`config.mk`:
```
export PLATFORM = ihp-sg13g2
export DESIGN_NAME = clock_mode_ctrl
export DESIGN_NICKNAME = d
export VERILOG_FILES = /design/src/rtl/clock_pkg.sv /design/src/rtl/btn_edge.sv /design/src/rtl/clock_mode_ctrl.sv
export SDC_FILE = /design/constraint.sdc
export NUM_CORES = 1
export LEC_CHECK = 0
export BUFFER_PORTS_ARGS = -buffer_cell sg13g2_buf_2
export CORE_UTILIZATION = 63
export CTS_BUF_LIST = sg13g2_buf_8
export DETAILED_ROUTE_END_ITERATION = 12
export PLACE_DENSITY = 0.84
export SLEW_MARGIN = 20
export SYNTH_ARGS = -nofsm -noshare
export SYNTH_HDL_FRONTEND = slang
export SYNTH_SLANG_ARGS = --single-unit
```
`constraint.sdc`:
```
create_clock -name clk -period 2 [get_ports clk]
set_clock_uncertainty 0.05 [all_clocks]
set_input_delay 0.2 -clock clk [delete_from_list [all_inputs] [get_ports clk]]
set_output_delay 0.2 -clock clk [all_outputs]
set_load 0.1 [all_outputs]
```
`src/rtl/clock_pkg.sv`:
```
// Shared encodings for the clock mode controller: mode states, field selects
// and the default prescaler divide ratio.
package clock_pkg;

   typedef enum logic [1:0] {
      MODE_RUN      = 2'd0,
      MODE_SET_HOUR = 2'd1,
      MODE_SET_MIN  = 2'd2,
      MODE_SET_SEC  = 2'd3
   } mode_t;

   localparam logic [1:0] FIELD_NONE = 2'd0;
   localparam logic [1:0] FIELD_HOUR = 2'd1;
   localparam logic [1:0] FIELD_MIN  = 2'd2;
   localparam logic [1:0] FIELD_SEC  = 2'd3;

   localparam int TICK_DIV_DEFAULT = 50;

   function automatic logic [1:0] field_of(input mode_t m);
      logic [1:0] f;
      f = FIELD_NONE;
      case (m)
         MODE_RUN:      f = FIELD_NONE;
         MODE_SET_HOUR: f = FIELD_HOUR;
         MODE_SET_MIN:  f = FIELD_MIN;
         MODE_SET_SEC:  f = FIELD_SEC;
         default:       f = FIELD_NONE;
      endcase
      return f;
   endfunction

endpackage

```
`src/rtl/btn_edge.sv`:
```
// Two-flop synchroniser for a raw push button followed by a rising-edge
// detector; a held button gives a single one-cycle event.
module btn_edge (
   input  logic clk,
   input  logic reset,
   input  logic btn,
   output logic rise
);

   logic sync1_reg;
   logic sync2_reg;
   logic dly_reg;

   always_ff @(posedge clk) begin
      if (!reset) begin
         sync1_reg <= 1'b0;
         sync2_reg <= 1'b0;
         dly_reg   <= 1'b0;
      end else begin
         sync1_reg <= btn;
         sync2_reg <= sync1_reg;
         dly_reg   <= sync2_reg;
      end
   end

   // Clearing dly_reg on reset lets a button held through release still fire.
   assign rise = sync2_reg & ~dly_reg;

endmodule

```
`src/rtl/clock_mode_ctrl.sv`:
```
// Mode controller for a settable clock: cycles RUN/SET_HOUR/SET_MIN/SET_SEC,
// generates the one-second tick in RUN and digit increment pulses in SET.
import clock_pkg::*;

module clock_mode_ctrl #(
   parameter int TICK_DIV = TICK_DIV_DEFAULT
) (
   input  logic       clk,
   input  logic       reset,
   input  logic       setbutton,
   input  logic       button1,
   input  logic       button2,
   output logic       tick,
   output logic       inc_tens,
   output logic       inc_units,
   output logic [1:0] field_sel,
   output logic [1:0] mode
);

   localparam logic [15:0] PRESC_MAX = 16'(TICK_DIV - 1);

   logic [2:0]  btn_vec;
   logic [2:0]  ev_vec;
   logic        set_ev;
   logic        b1_ev;
   logic        b2_ev;

   mode_t       mode_reg,      mode_next;
   logic [1:0]  field_reg,     field_next;
   logic [15:0] presc_reg,     presc_next;
   logic        tick_reg,      tick_next;
   logic        inc_tens_reg,  inc_tens_next;
   logic        inc_units_reg, inc_units_next;

   assign btn_vec = {button2, button1, setbutton};

   generate
      for (genvar gi = 0; gi < 3; gi++) begin : g_btn
         btn_edge u_btn_edge (
            .clk   (clk),
            .reset (reset),
            .btn   (btn_vec[gi]),
            .rise  (ev_vec[gi])
         );
      end
   endgenerate

   assign set_ev = ev_vec[0];
   assign b1_ev  = ev_vec[1];
   assign b2_ev  = ev_vec[2];

   always_ff @(posedge clk) begin
      if (!reset) begin
         mode_reg      <= MODE_RUN;
         field_reg     <= FIELD_NONE;
         presc_reg     <= 16'd0;
         tick_reg      <= 1'b0;
         inc_tens_reg  <= 1'b0;
         inc_units_reg <= 1'b0;
      end else begin
         mode_reg      <= mode_next;
         field_reg     <= field_next;
         presc_reg     <= presc_next;
         tick_reg      <= tick_next;
         inc_tens_reg  <= inc_tens_next;
         inc_units_reg <= inc_units_next;
      end
   end

   always_comb begin
      mode_next      = mode_reg;
      presc_next     = 16'd0;
      tick_next      = 1'b0;
      inc_tens_next  = 1'b0;
      inc_units_next = 1'b0;

      // A mode advance swallows any increment that lands on the same cycle.
      if (set_ev) begin
         unique case (mode_reg)
            MODE_RUN:      mode_next = MODE_SET_HOUR;
            MODE_SET_HOUR: mode_next = MODE_SET_MIN;
            MODE_SET_MIN:  mode_next = MODE_SET_SEC;
            MODE_SET_SEC:  mode_next = MODE_RUN;
         endcase
      end else if (mode_reg != MODE_RUN) begin
         inc_tens_next  = b1_ev;
         inc_units_next = b2_ev;
      end

      // Only count while staying in RUN, so leaving or entering RUN restarts at 0.
      if (mode_reg == MODE_RUN && mode_next == MODE_RUN) begin
         if (presc_reg == PRESC_MAX) begin
            presc_next = 16'd0;
            tick_next  = 1'b1;
         end else begin
            presc_next = presc_reg + 16'd1;
         end
      end

      field_next = field_of(mode_next);
   end

   assign tick      = tick_reg;
   assign inc_tens  = inc_tens_reg;
   assign inc_units = inc_units_reg;
   assign field_sel = field_reg;
   assign mode      = mode_reg;

endmodule

```
==> results of run 1 <==
cells by family after synthesis:
logic type / count (synthesis) / synth area share
flip-flops: 32 / 0.631
AO/OA/AOI/OAI: 2 / 0.00730
other: 1 / 0.00292
buffers and inverters: 12 / 0.0424
XOR/XNOR: 17 / 0.0993
AND/OR/NAND/NOR: 63 / 0.217
Yosys cell counts:
| library cell | number | share of area |
|---|---|---|
| dfrbpq_1 | 32 | 0.63 |
| nor2_1 | 26 | 0.076 |
| xnor2_1 | 14 | 0.082 |
| and2_1 | 9 | 0.033 |
| nor4_1 | 9 | 0.039 |
| inv_1 | 7 | 0.015 |
| nor3_1 | 6 | 0.022 |
| nand2_1 | 5 | 0.015 |
| nand4_1 | 4 | 0.018 |
| nand3_1 | 3 | 0.011 |
| xor2_1 | 3 | 0.018 |
| buf_4 | 2 | 0.012 |
| o21ai_1 | 2 | 0.0073 |
| buf_1 | 1 | 0.0029 |
| buf_8 | 1 | 0.0095 |
| inv_2 | 1 | 0.0029 |
| nor2b_1 | 1 | 0.0037 |
| tiehi | 1 | 0.0029 |
worst max-delay path by stage:
| stage | slack, ns | cells past startpoint | endpoint | from |
|---|---|---|---|---|
| 5_1_grt | 0.46 | 5 | presc_reg[9] | presc_reg[8] |
| 6_report | 0.63 | 5 | presc_reg[4] | presc_reg[8] |
| 2_1_floorplan | 0.87 | 5 | presc_reg[3] | mode[0] |
| 4_1_cts | 0.64 | 5 | presc_reg[6] | presc_reg[8] |
| 3_5_place_dp | 0.69 | 5 | presc_reg[6] | presc_reg[8] |
| 3_3_place_gp | 0.76 | 5 | presc_reg[10] | presc_reg[0] |
metrics by stage:
stage	setup slack (ns)	total power (uW)
finish	0.630	1430
global route	0.462	1480
CTS	0.641	1440
detailed placement	0.693	944
global placement	0.755	942
floorplan	0.873	937
power groups by stage:
| stage | clock network, uW | logic, uW | registers [uW] |
|---|---|---|---|
| global route | 532 | 53.1 | 894 |
| floorplan | 0 | 28.3 | 908 |
| CTS | 501 | 45.6 | 893 |
| finish | 492 | 46.9 | 893 |
| detailed placement | 0 | 45.0 | 899 |
| global placement | 0 | 44.3 | 898 |
final cells by class:
| type | instances | area [um2] | share of cell area |
|---|---|---|---|
| sequential | 32 | 1570 | 0.524 |
| timing repair buffer | 15 | 129 | 0.0431 |
| multi-input combinational | 82 | 804 | 0.269 |
| clock buffer | 9 | 212 | 0.0710 |
| tie | 32 | 232 | 0.0777 |
| inverter | 8 | 45.4 | 0.0152 |
worst reg2reg max path: stages, from the launching register on:
cell and delay [ns]:
dfrbpq_1 0.21, nor4_1 0.20, nand4_1 0.20, o21ai_1 0.29, buf_1 0.22, nor2_1 0.07
layer usage:
layer | share of wire | vias to the layer above | GRT usage
Metal2 | 0.60 | 380 | 0.171
Metal5 | 0 | - | 0
Metal4 | 0.019 | 0 | 0
Metal3 | 0.39 | 12 | 0.0808
Metal1 | - | 509 | -
==> flow_summary.toml, run 1 <==
[sta]
setup_viol = 0
post-route-min-period_ns = 1.37
rsz0062_at_grt = "no"
tightest_slew_ns = 0.327
tns_ns = 0
drv_fanout = 0
slew_headroom = 0.869
fin_crit_sh = 0.685
hold_violations = 0
maxSlewViolCount = 0
holdWs_ns = 0.140
fmax_mhz = 730

[floorplan]
nWellTaps = 0
io_pins = 12
start_util = 0.658
chipWidth_um = 97.8
coreArea_um2 = 3770
die_h_um = 97.8
dieArea_um2 = 9560
std_cell_rows = 16

[setup_path]
r2r_slack_ns = 0.63
crit_type = "reg -> reg"
max_stage_delay_ns = 0.29
cp.arrival_ns = 1.36
cp_slowest_cell = "o21ai_1"
cp_num_buf_inv = 1
cp_top_family = "simple AND/OR/NAND/NOR gates"
reg2reg_to = "presc_reg[4]"
crit_chain = "nor4_1 > nand4_1 > o21ai_1 > buf_1 > nor2_1"
end_kind = "flop"
rr_startpoint = "presc_reg[8]"
crit_required_ns = 1.99
critPathLaunchType = "flop"
reg2reg_depth = 5
path_max_fanout = 7

[pwr]
vdd_drop_max_v = 0.00305
p_per_area_nw_per_um2 = 479
power_frac_clock = 0.344
power.share.switching = 0.143
power_frac_seq = 0.624
power.switching_uw = 205
intPower_uw = 1230
p_leak_uw = 0.0658
comb_power_share = 0.033

[final_layout]
nFillCells = 151
area_growth_pct = 20.4
drive_above_1_share = 0.118
final_nets = 185
diodes = 0
post-route-util = 0.792
stdcell_count = 178
final_cell_mix = "32 x dfrbpq_1, 32 x tiehi, 26 x nor2_1"
design_area_um2 = 2990
largest_reg_flops = 16

[worst_hold_path]
hold_end = "g_btn[2].u_btn_edge.sync1_reg"
holdPathStages = 2
min_path_type = "in -> reg"
min-delay-start = "button2"

[drt]
num_vias = 901
via_per_inst = 5.06
drc_errors = 0
wl_metal4_um = 64
ant_nets = 0
metal2_length_mm = 2.02
metal3_length_mm = 1.31
drt-total-wl_mm = 3.39
drtIter0Drc = 51
drt_first_pass_iters = 4
wl_per_cell_um = 19.0

[synth]
yosysSeqAreaShare = 0.631
yosys.cell_types.count = 18
avgSynthCellArea_um2 = 19.6
synthCells = 127
synth_area_um2 = 2480
synth_seq_cells = 32
yosysWarnings = 1

[placement]
portBuffers = 11
placed_area_um2 = 2780
hpwl_mm = 2.56
place_congestion = 0.470
dp.cells = 169

[clock_network]
root_buffer = "buf_8"
cts_setup_buffers = 0
clk_path_buf_depth = 2
clk_latency_ns = 0.16
cts.clk_slew.worst_paths_ns = 0.02
cts_tree = "built"
hold_buffers = 0
cts_sinks = 32
postCtsResizedCells = 0
h-tree-depth = 3
cts_buffers = 9

[global_routing]
antenna_found_initial = 0
overflow = 0
grt_pass1_vias = 965
grt_pass1_wl_mm = 5.89
grt_max_degree = 9
grt_use_total = 0.0599

[run]
maxCapViolCount = 0

[outcome]
status = "completed"
(Power assumes the default switching activity.)
==> inputs of run 2 (changes only) <==
--- a/config.mk
+++ b/config.mk
@@ -6,10 +6,10 @@
 export NUM_CORES = 1
 export LEC_CHECK = 0
 export BUFFER_PORTS_ARGS = -buffer_cell sg13g2_buf_2
-export CORE_UTILIZATION = 63
+export CORE_UTILIZATION = 53
 export CTS_BUF_LIST = sg13g2_buf_8
 export DETAILED_ROUTE_END_ITERATION = 12
-export PLACE_DENSITY = 0.84
+export PLACE_DENSITY = 0.75
 export SLEW_MARGIN = 20
 export SYNTH_ARGS = -nofsm -noshare
 export SYNTH_HDL_FRONTEND = slang
==> constraint.sdc (replaced) <==
create_clock -name clk -period 1.1 [get_ports clk]
set_clock_uncertainty 0.05 [all_clocks]
set_input_delay 0.11 -clock clk [delete_from_list [all_inputs] [get_ports clk]]
set_output_delay 0.11 -clock clk [all_outputs]
set_load 0.1 [all_outputs]
==> run 2 against run 1 <==
Compared with the run above:
- the flow now finishes with violations (negative setup slack)
- worst hold slack worse by 0.089 ns
- combinational power grew 120%
- clock-buffer cell count stayed put
- critical path depth unchanged
- global-route usage down 0.97 points
- wire length rose by 3.5%
- flip-flop and latch count is the same
- register-to-register slack got worse by 0.66 ns
- worst setup slack lost 0.66 ns
- sequential power rose by 81%
- final cell count rose by 11%
- largest cell class unchanged
- largest power group unchanged
==> flow_summary.toml, run 2 (same netlist as run 1, synthesis figures left out) <==
[outcome]
status = "finished with violations"
failed_checks = "negative setup slack"

[drt]
num_vias = 973
drtIter0Drc = 48
metal2_length_mm = 1.97
wl_per_cell_um = 17.8
ant_nets = 0
wl_metal4_um = 186
drt-total-wl_mm = 3.50
drt_first_pass_iters = 4
drc_errors = 0
metal3_length_mm = 1.35
via_per_inst = 4.94

[floorplan]
coreArea_um2 = 4380
std_cell_rows = 17
nWellTaps = 0
io_pins = 12
die_h_um = 103
chipWidth_um = 103
start_util = 0.567
dieArea_um2 = 10700

[setup_path]
cp.arrival_ns = 1.12
end_kind = "flop"
critPathLaunchType = "flop"
crit_type = "reg -> reg"
crit_required_ns = 1.10
path_max_fanout = 7

[pwr]
p_per_area_nw_per_um2 = 839
p_total_uw = 2670
intPower_uw = 2260
power_frac_clock = 0.354
power_frac_seq = 0.607
power.share.switching = 0.154
p_leak_uw = 0.0903
vdd_drop_max_v = 0.0111
power.switching_uw = 412
comb_power_share = 0.039

[final_layout]
diodes = 0
drive_above_1_share = 0.183
nFillCells = 208
stdcell_count = 197
post-route-util = 0.727
final_cell_mix = "32 x tiehi, 28 x dfrbpq_1, 21 x nor2_1"
layout_commonest_cell = "tiehi"
area_growth_pct = 28.2
largest_reg_flops = 16
final_nets = 198

[worst_hold_path]
min_path_type = "in -> reg"

[placement]
dp.cells = 180
place_congestion = 0.469
portBuffers = 11
hpwl_mm = 2.43

[global_routing]
grt_pass1_vias = 993
antenna_found_initial = 0
grt_max_degree = 9
overflow = 0
grt_use_total = 0.0502
grt_pass1_wl_mm = 5.82

[clock_network]
cts_buffers = 9
h-tree-depth = 3
hold_buffers = 0
root_buffer = "buf_8"
clk_path_buf_depth = 2
clk_latency_ns = 0.16
cts_tree = "built"
cts.clk_slew.worst_paths_ns = 0.02
cts_sinks = 32

[sta]
fmax_mhz = 886
maxSlewViolCount = 0
rsz0062_at_grt = "yes"
hold_violations = 0
holdWs_ns = 0.0507
setup_viol = 15
post-route-min-period_ns = 1.13
tightest_slew_ns = 0.217
drv_fanout = 0
fin_crit_sh = 1.03
fin_ws_ns = -0.0288
slew_headroom = 0.913

[run]
maxCapViolCount = 0
[run 2: critical path, cell delays in order (launching register included)]
cell	delay (ns)
dfrbpq_2	0.18
nor4_2	0.18
nand4_1	0.18
o21ai_1	0.19
buf_4	0.18
nor2_1	0.05
[run 2: path summary, 6_finish.rpt]
check	slack, ns	cells past startpoint	from	endpoint
setup / recovery	-0.03	5	presc_reg[9]	presc_reg[2]
hold / removal	0.05	2	button1	g_btn[1].u_btn_edge.sync1_reg
setup reg to reg	-0.03	5	presc_reg[9]	presc_reg[2]
hold reg to reg	0.18	1	g_btn[1].u_btn_edge.dly_reg	inc_tens
[run 2: per-layer routing]
| metal | vias to the layer above | GRT usage | share of wire |
|---|---|---|---|
| Metal1 | 544 | - | - |
| Metal2 | 402 | 0.136 | 0.56 |
| Metal3 | 27 | 0.0720 | 0.39 |
| Metal4 | 0 | 0.00137 | 0.053 |
| Metal5 | - | 0 | 0 |
[run 2: area by class of cell]
class | count | area, um2 | area share
Inverter | 8 | 45.4 | 0.0142
Clock buffer | 9 | 212 | 0.0667
Clock inverter | 6 | 32.7 | 0.0103
Tie cell | 32 | 232 | 0.0729
Timing Repair Buffer | 28 | 254 | 0.0798
Sequential cell | 32 | 1570 | 0.495
Multi-Input combinational cell | 82 | 833 | 0.262
[run 2: what timing repair did]
action	4_1_cts	5_1_grt
pin swaps	3	7
setup endpoints to repair	15	17
setup buffers	4	2
resized for setup	1	9
[run 2: metrics by stage]
stage	setup TNS (ns)	instance area, um2	setup slack (ns)
4_1_cts	0	3170	0.0204
6_report	-0.367	3180	-0.0288
2_1_floorplan	0	2710	0.0768
5_1_grt	-1.89	3180	-0.129
3_3_place_gp	0	2870	0.0353
3_5_place_dp	-0.772	2870	-0.0602
[run 2: power by group through the flow]
stage	combinational (uW)	sequential (uW)	clock, uW
2_1_floorplan	51.4	1650	0
3_3_place_gp	89.6	1630	0
3_5_place_dp	92.0	1630	0
4_1_cts	94.7	1620	970
5_1_grt	115	1620	1020
6_report	104	1620	946
==> inputs of run 3 (changes only) <==
--- a/config.mk
+++ b/config.mk
@@ -10,6 +10,7 @@
 export CTS_BUF_LIST = sg13g2_buf_8
 export DETAILED_ROUTE_END_ITERATION = 12
 export PLACE_DENSITY = 0.75
+export SETUP_SLACK_MARGIN = 0.1
 export SLEW_MARGIN = 20
 export SYNTH_ARGS = -nofsm -noshare
 export SYNTH_HDL_FRONTEND = slang
==> run 3 against run 2 <==
Compared with the run above:
- the run still ends with negative setup slack unresolved
- non-clock buffer count is the same
- register-to-register slack gained 0.02 ns
- die area is the same
- wire length shrank 1.5%
- clock power shrank 1%
- sequential share of layout area shrank 1.4 points
- power shrank 0.52%
- global-route usage is essentially flat
- via count shrank 0.62%
- flip-flop and latch count is the same
- critical endpoint is now presc_reg[9]
- highest routed layer unchanged
==> flow_summary.toml, run 3 (same netlist as run 1, synthesis figures left out) <==
[pwr]
comb_power_share = 0.037
power_frac_clock = 0.352
vdd_drop_max_v = 0.0194
power.switching_uw = 400
intPower_uw = 2260
p_leak_uw = 0.0884
p_per_area_nw_per_um2 = 810
power_frac_seq = 0.611
power.share.switching = 0.151
p_total_uw = 2660

[setup_path]
crit_chain = "nor4_2 > nand4_1 > o21ai_1 > buf_4 > nor2_1"
cp_top_family = "simple AND/OR/NAND/NOR gates"
path_max_fanout = 8
crit_type = "reg -> reg"
cp_slowest_cell = "o21ai_1"
cp.arrival_ns = 1.11
cp_num_buf_inv = 1
reg2reg_depth = 5
critPathLaunchType = "flop"
crit_cells = 5
end_kind = "flop"
max_stage_delay_ns = 0.20
crit_required_ns = 1.10

[clock_network]
h-tree-depth = 3
root_buffer = "buf_8"
cts_tree = "built"
cts.clk_slew.worst_paths_ns = 0.02
hold_buffers = 0
clk_latency_ns = 0.16
cts_buffers = 9
cts_sinks = 32
clk_path_buf_depth = 2

[placement]
portBuffers = 11
placed_area_um2 = 2880
place_congestion = 0.467
hpwl_mm = 2.39
post-place-ws_ns = -0.0320

[sta]
fin_ws_ns = -0.0119
rsz0062_at_grt = "yes"
slew_headroom = 0.913
fmax_mhz = 899
maxSlewViolCount = 0
hold_violations = 0
fin_crit_sh = 1.01
post-route-min-period_ns = 1.11
drv_fanout = 0
tightest_slew_ns = 0.218
holdWs_ns = 0.0494
setup_viol = 9

[final_layout]
largest_reg_flops = 16
area_growth_pct = 32.0
final_nets = 198
diodes = 0
drive_above_1_share = 0.259
post-route-util = 0.749
layout_commonest_cell = "tiehi"
final_cell_mix = "32 x tiehi, 27 x dfrbpq_1, 16 x nor2_1"
design_area_um2 = 3280

[drt]
drc_errors = 0
ant_nets = 0
metal2_length_mm = 1.91
metal3_length_mm = 1.45
wl_per_cell_um = 17.5
drt-total-wl_mm = 3.45
drtIter0Drc = 74
wl_metal4_um = 95
drt_first_pass_iters = 4
via_per_inst = 4.91
top_layer = "Metal4"
num_vias = 967

[global_routing]
antenna_found_initial = 0
grt_pass1_vias = 988
grt_max_degree = 9
overflow = 0
grt_use_total = 0.0503
grt_pass1_wl_mm = 5.68

[outcome]
failed_checks = "negative setup slack"
status = "finished with violations"

[worst_hold_path]
min_path_type = "in -> reg"
holdPathStages = 2

[floorplan]
std_cell_rows = 17
dieArea_um2 = 10700
chipWidth_um = 103
die_h_um = 103
nWellTaps = 0
coreArea_um2 = 4380
io_pins = 12
start_util = 0.567

[run]
maxCapViolCount = 0
run 3: changes by cell type in the layout (fill, tap and decap cells not counted):
cell / change
buf_1: -2
nor2_1: -5
nor2_2: +5
buf_2: +3
dfrbpq_2: +1
nor4_2: +7
nor4_1: -7
buf_4: -1
dfrbpq_1: -1
run 3: routing by layer:
| metal | vias up | global-route usage |
|---|---|---|
| Metal1 | 547 | - |
| Metal2 | 404 | 0.131 |
| Metal3 | 16 | 0.0754 |
| Metal4 | 0 | 0.00228 |
| Metal5 | - | 0 |
run 3: power groups by stage:
stage	Combinational, uW	Sequential (uW)	Clock, uW
5_1_grt	107	1620	1020
6_report	97.5	1620	936
4_1_cts	92.7	1620	956
3_5_place_dp	86.9	1630	0
2_1_floorplan	51.4	1650	0
3_3_place_gp	84.7	1630	0
run 3: final timing paths:
check	startpoint	endpoint	slack (ns)
max	presc_reg[9]	presc_reg[9]	-0.01
min	button2	g_btn[2].u_btn_edge.sync1_reg	0.05
max reg2reg	presc_reg[9]	presc_reg[9]	-0.01
min reg2reg	g_btn[2].u_btn_edge.dly_reg	inc_units	0.19
run 3: layout make-up:
class	count	area, um2
sequential	32	1580
fill	185	1100
multi-input combinational	82	927
timing repair buffer	28	252
tie	32	232
clock buffer	9	212
inverter	8	45.4
clock inverter	6	32.7
run 3: what timing repair did:
action	CTS	global route
gates resized for setup	16	11
endpoints found under the setup margin	16	17
setup buffers	3	1
pin swaps	7	7
run 3: stage by stage:
stage	std cells	setup TNS [ns]
CTS	196	0
global route	197	-1.10
finish	197	-0.0430
floorplan	158	0
global placement	178	0
detailed placement	178	-0.340
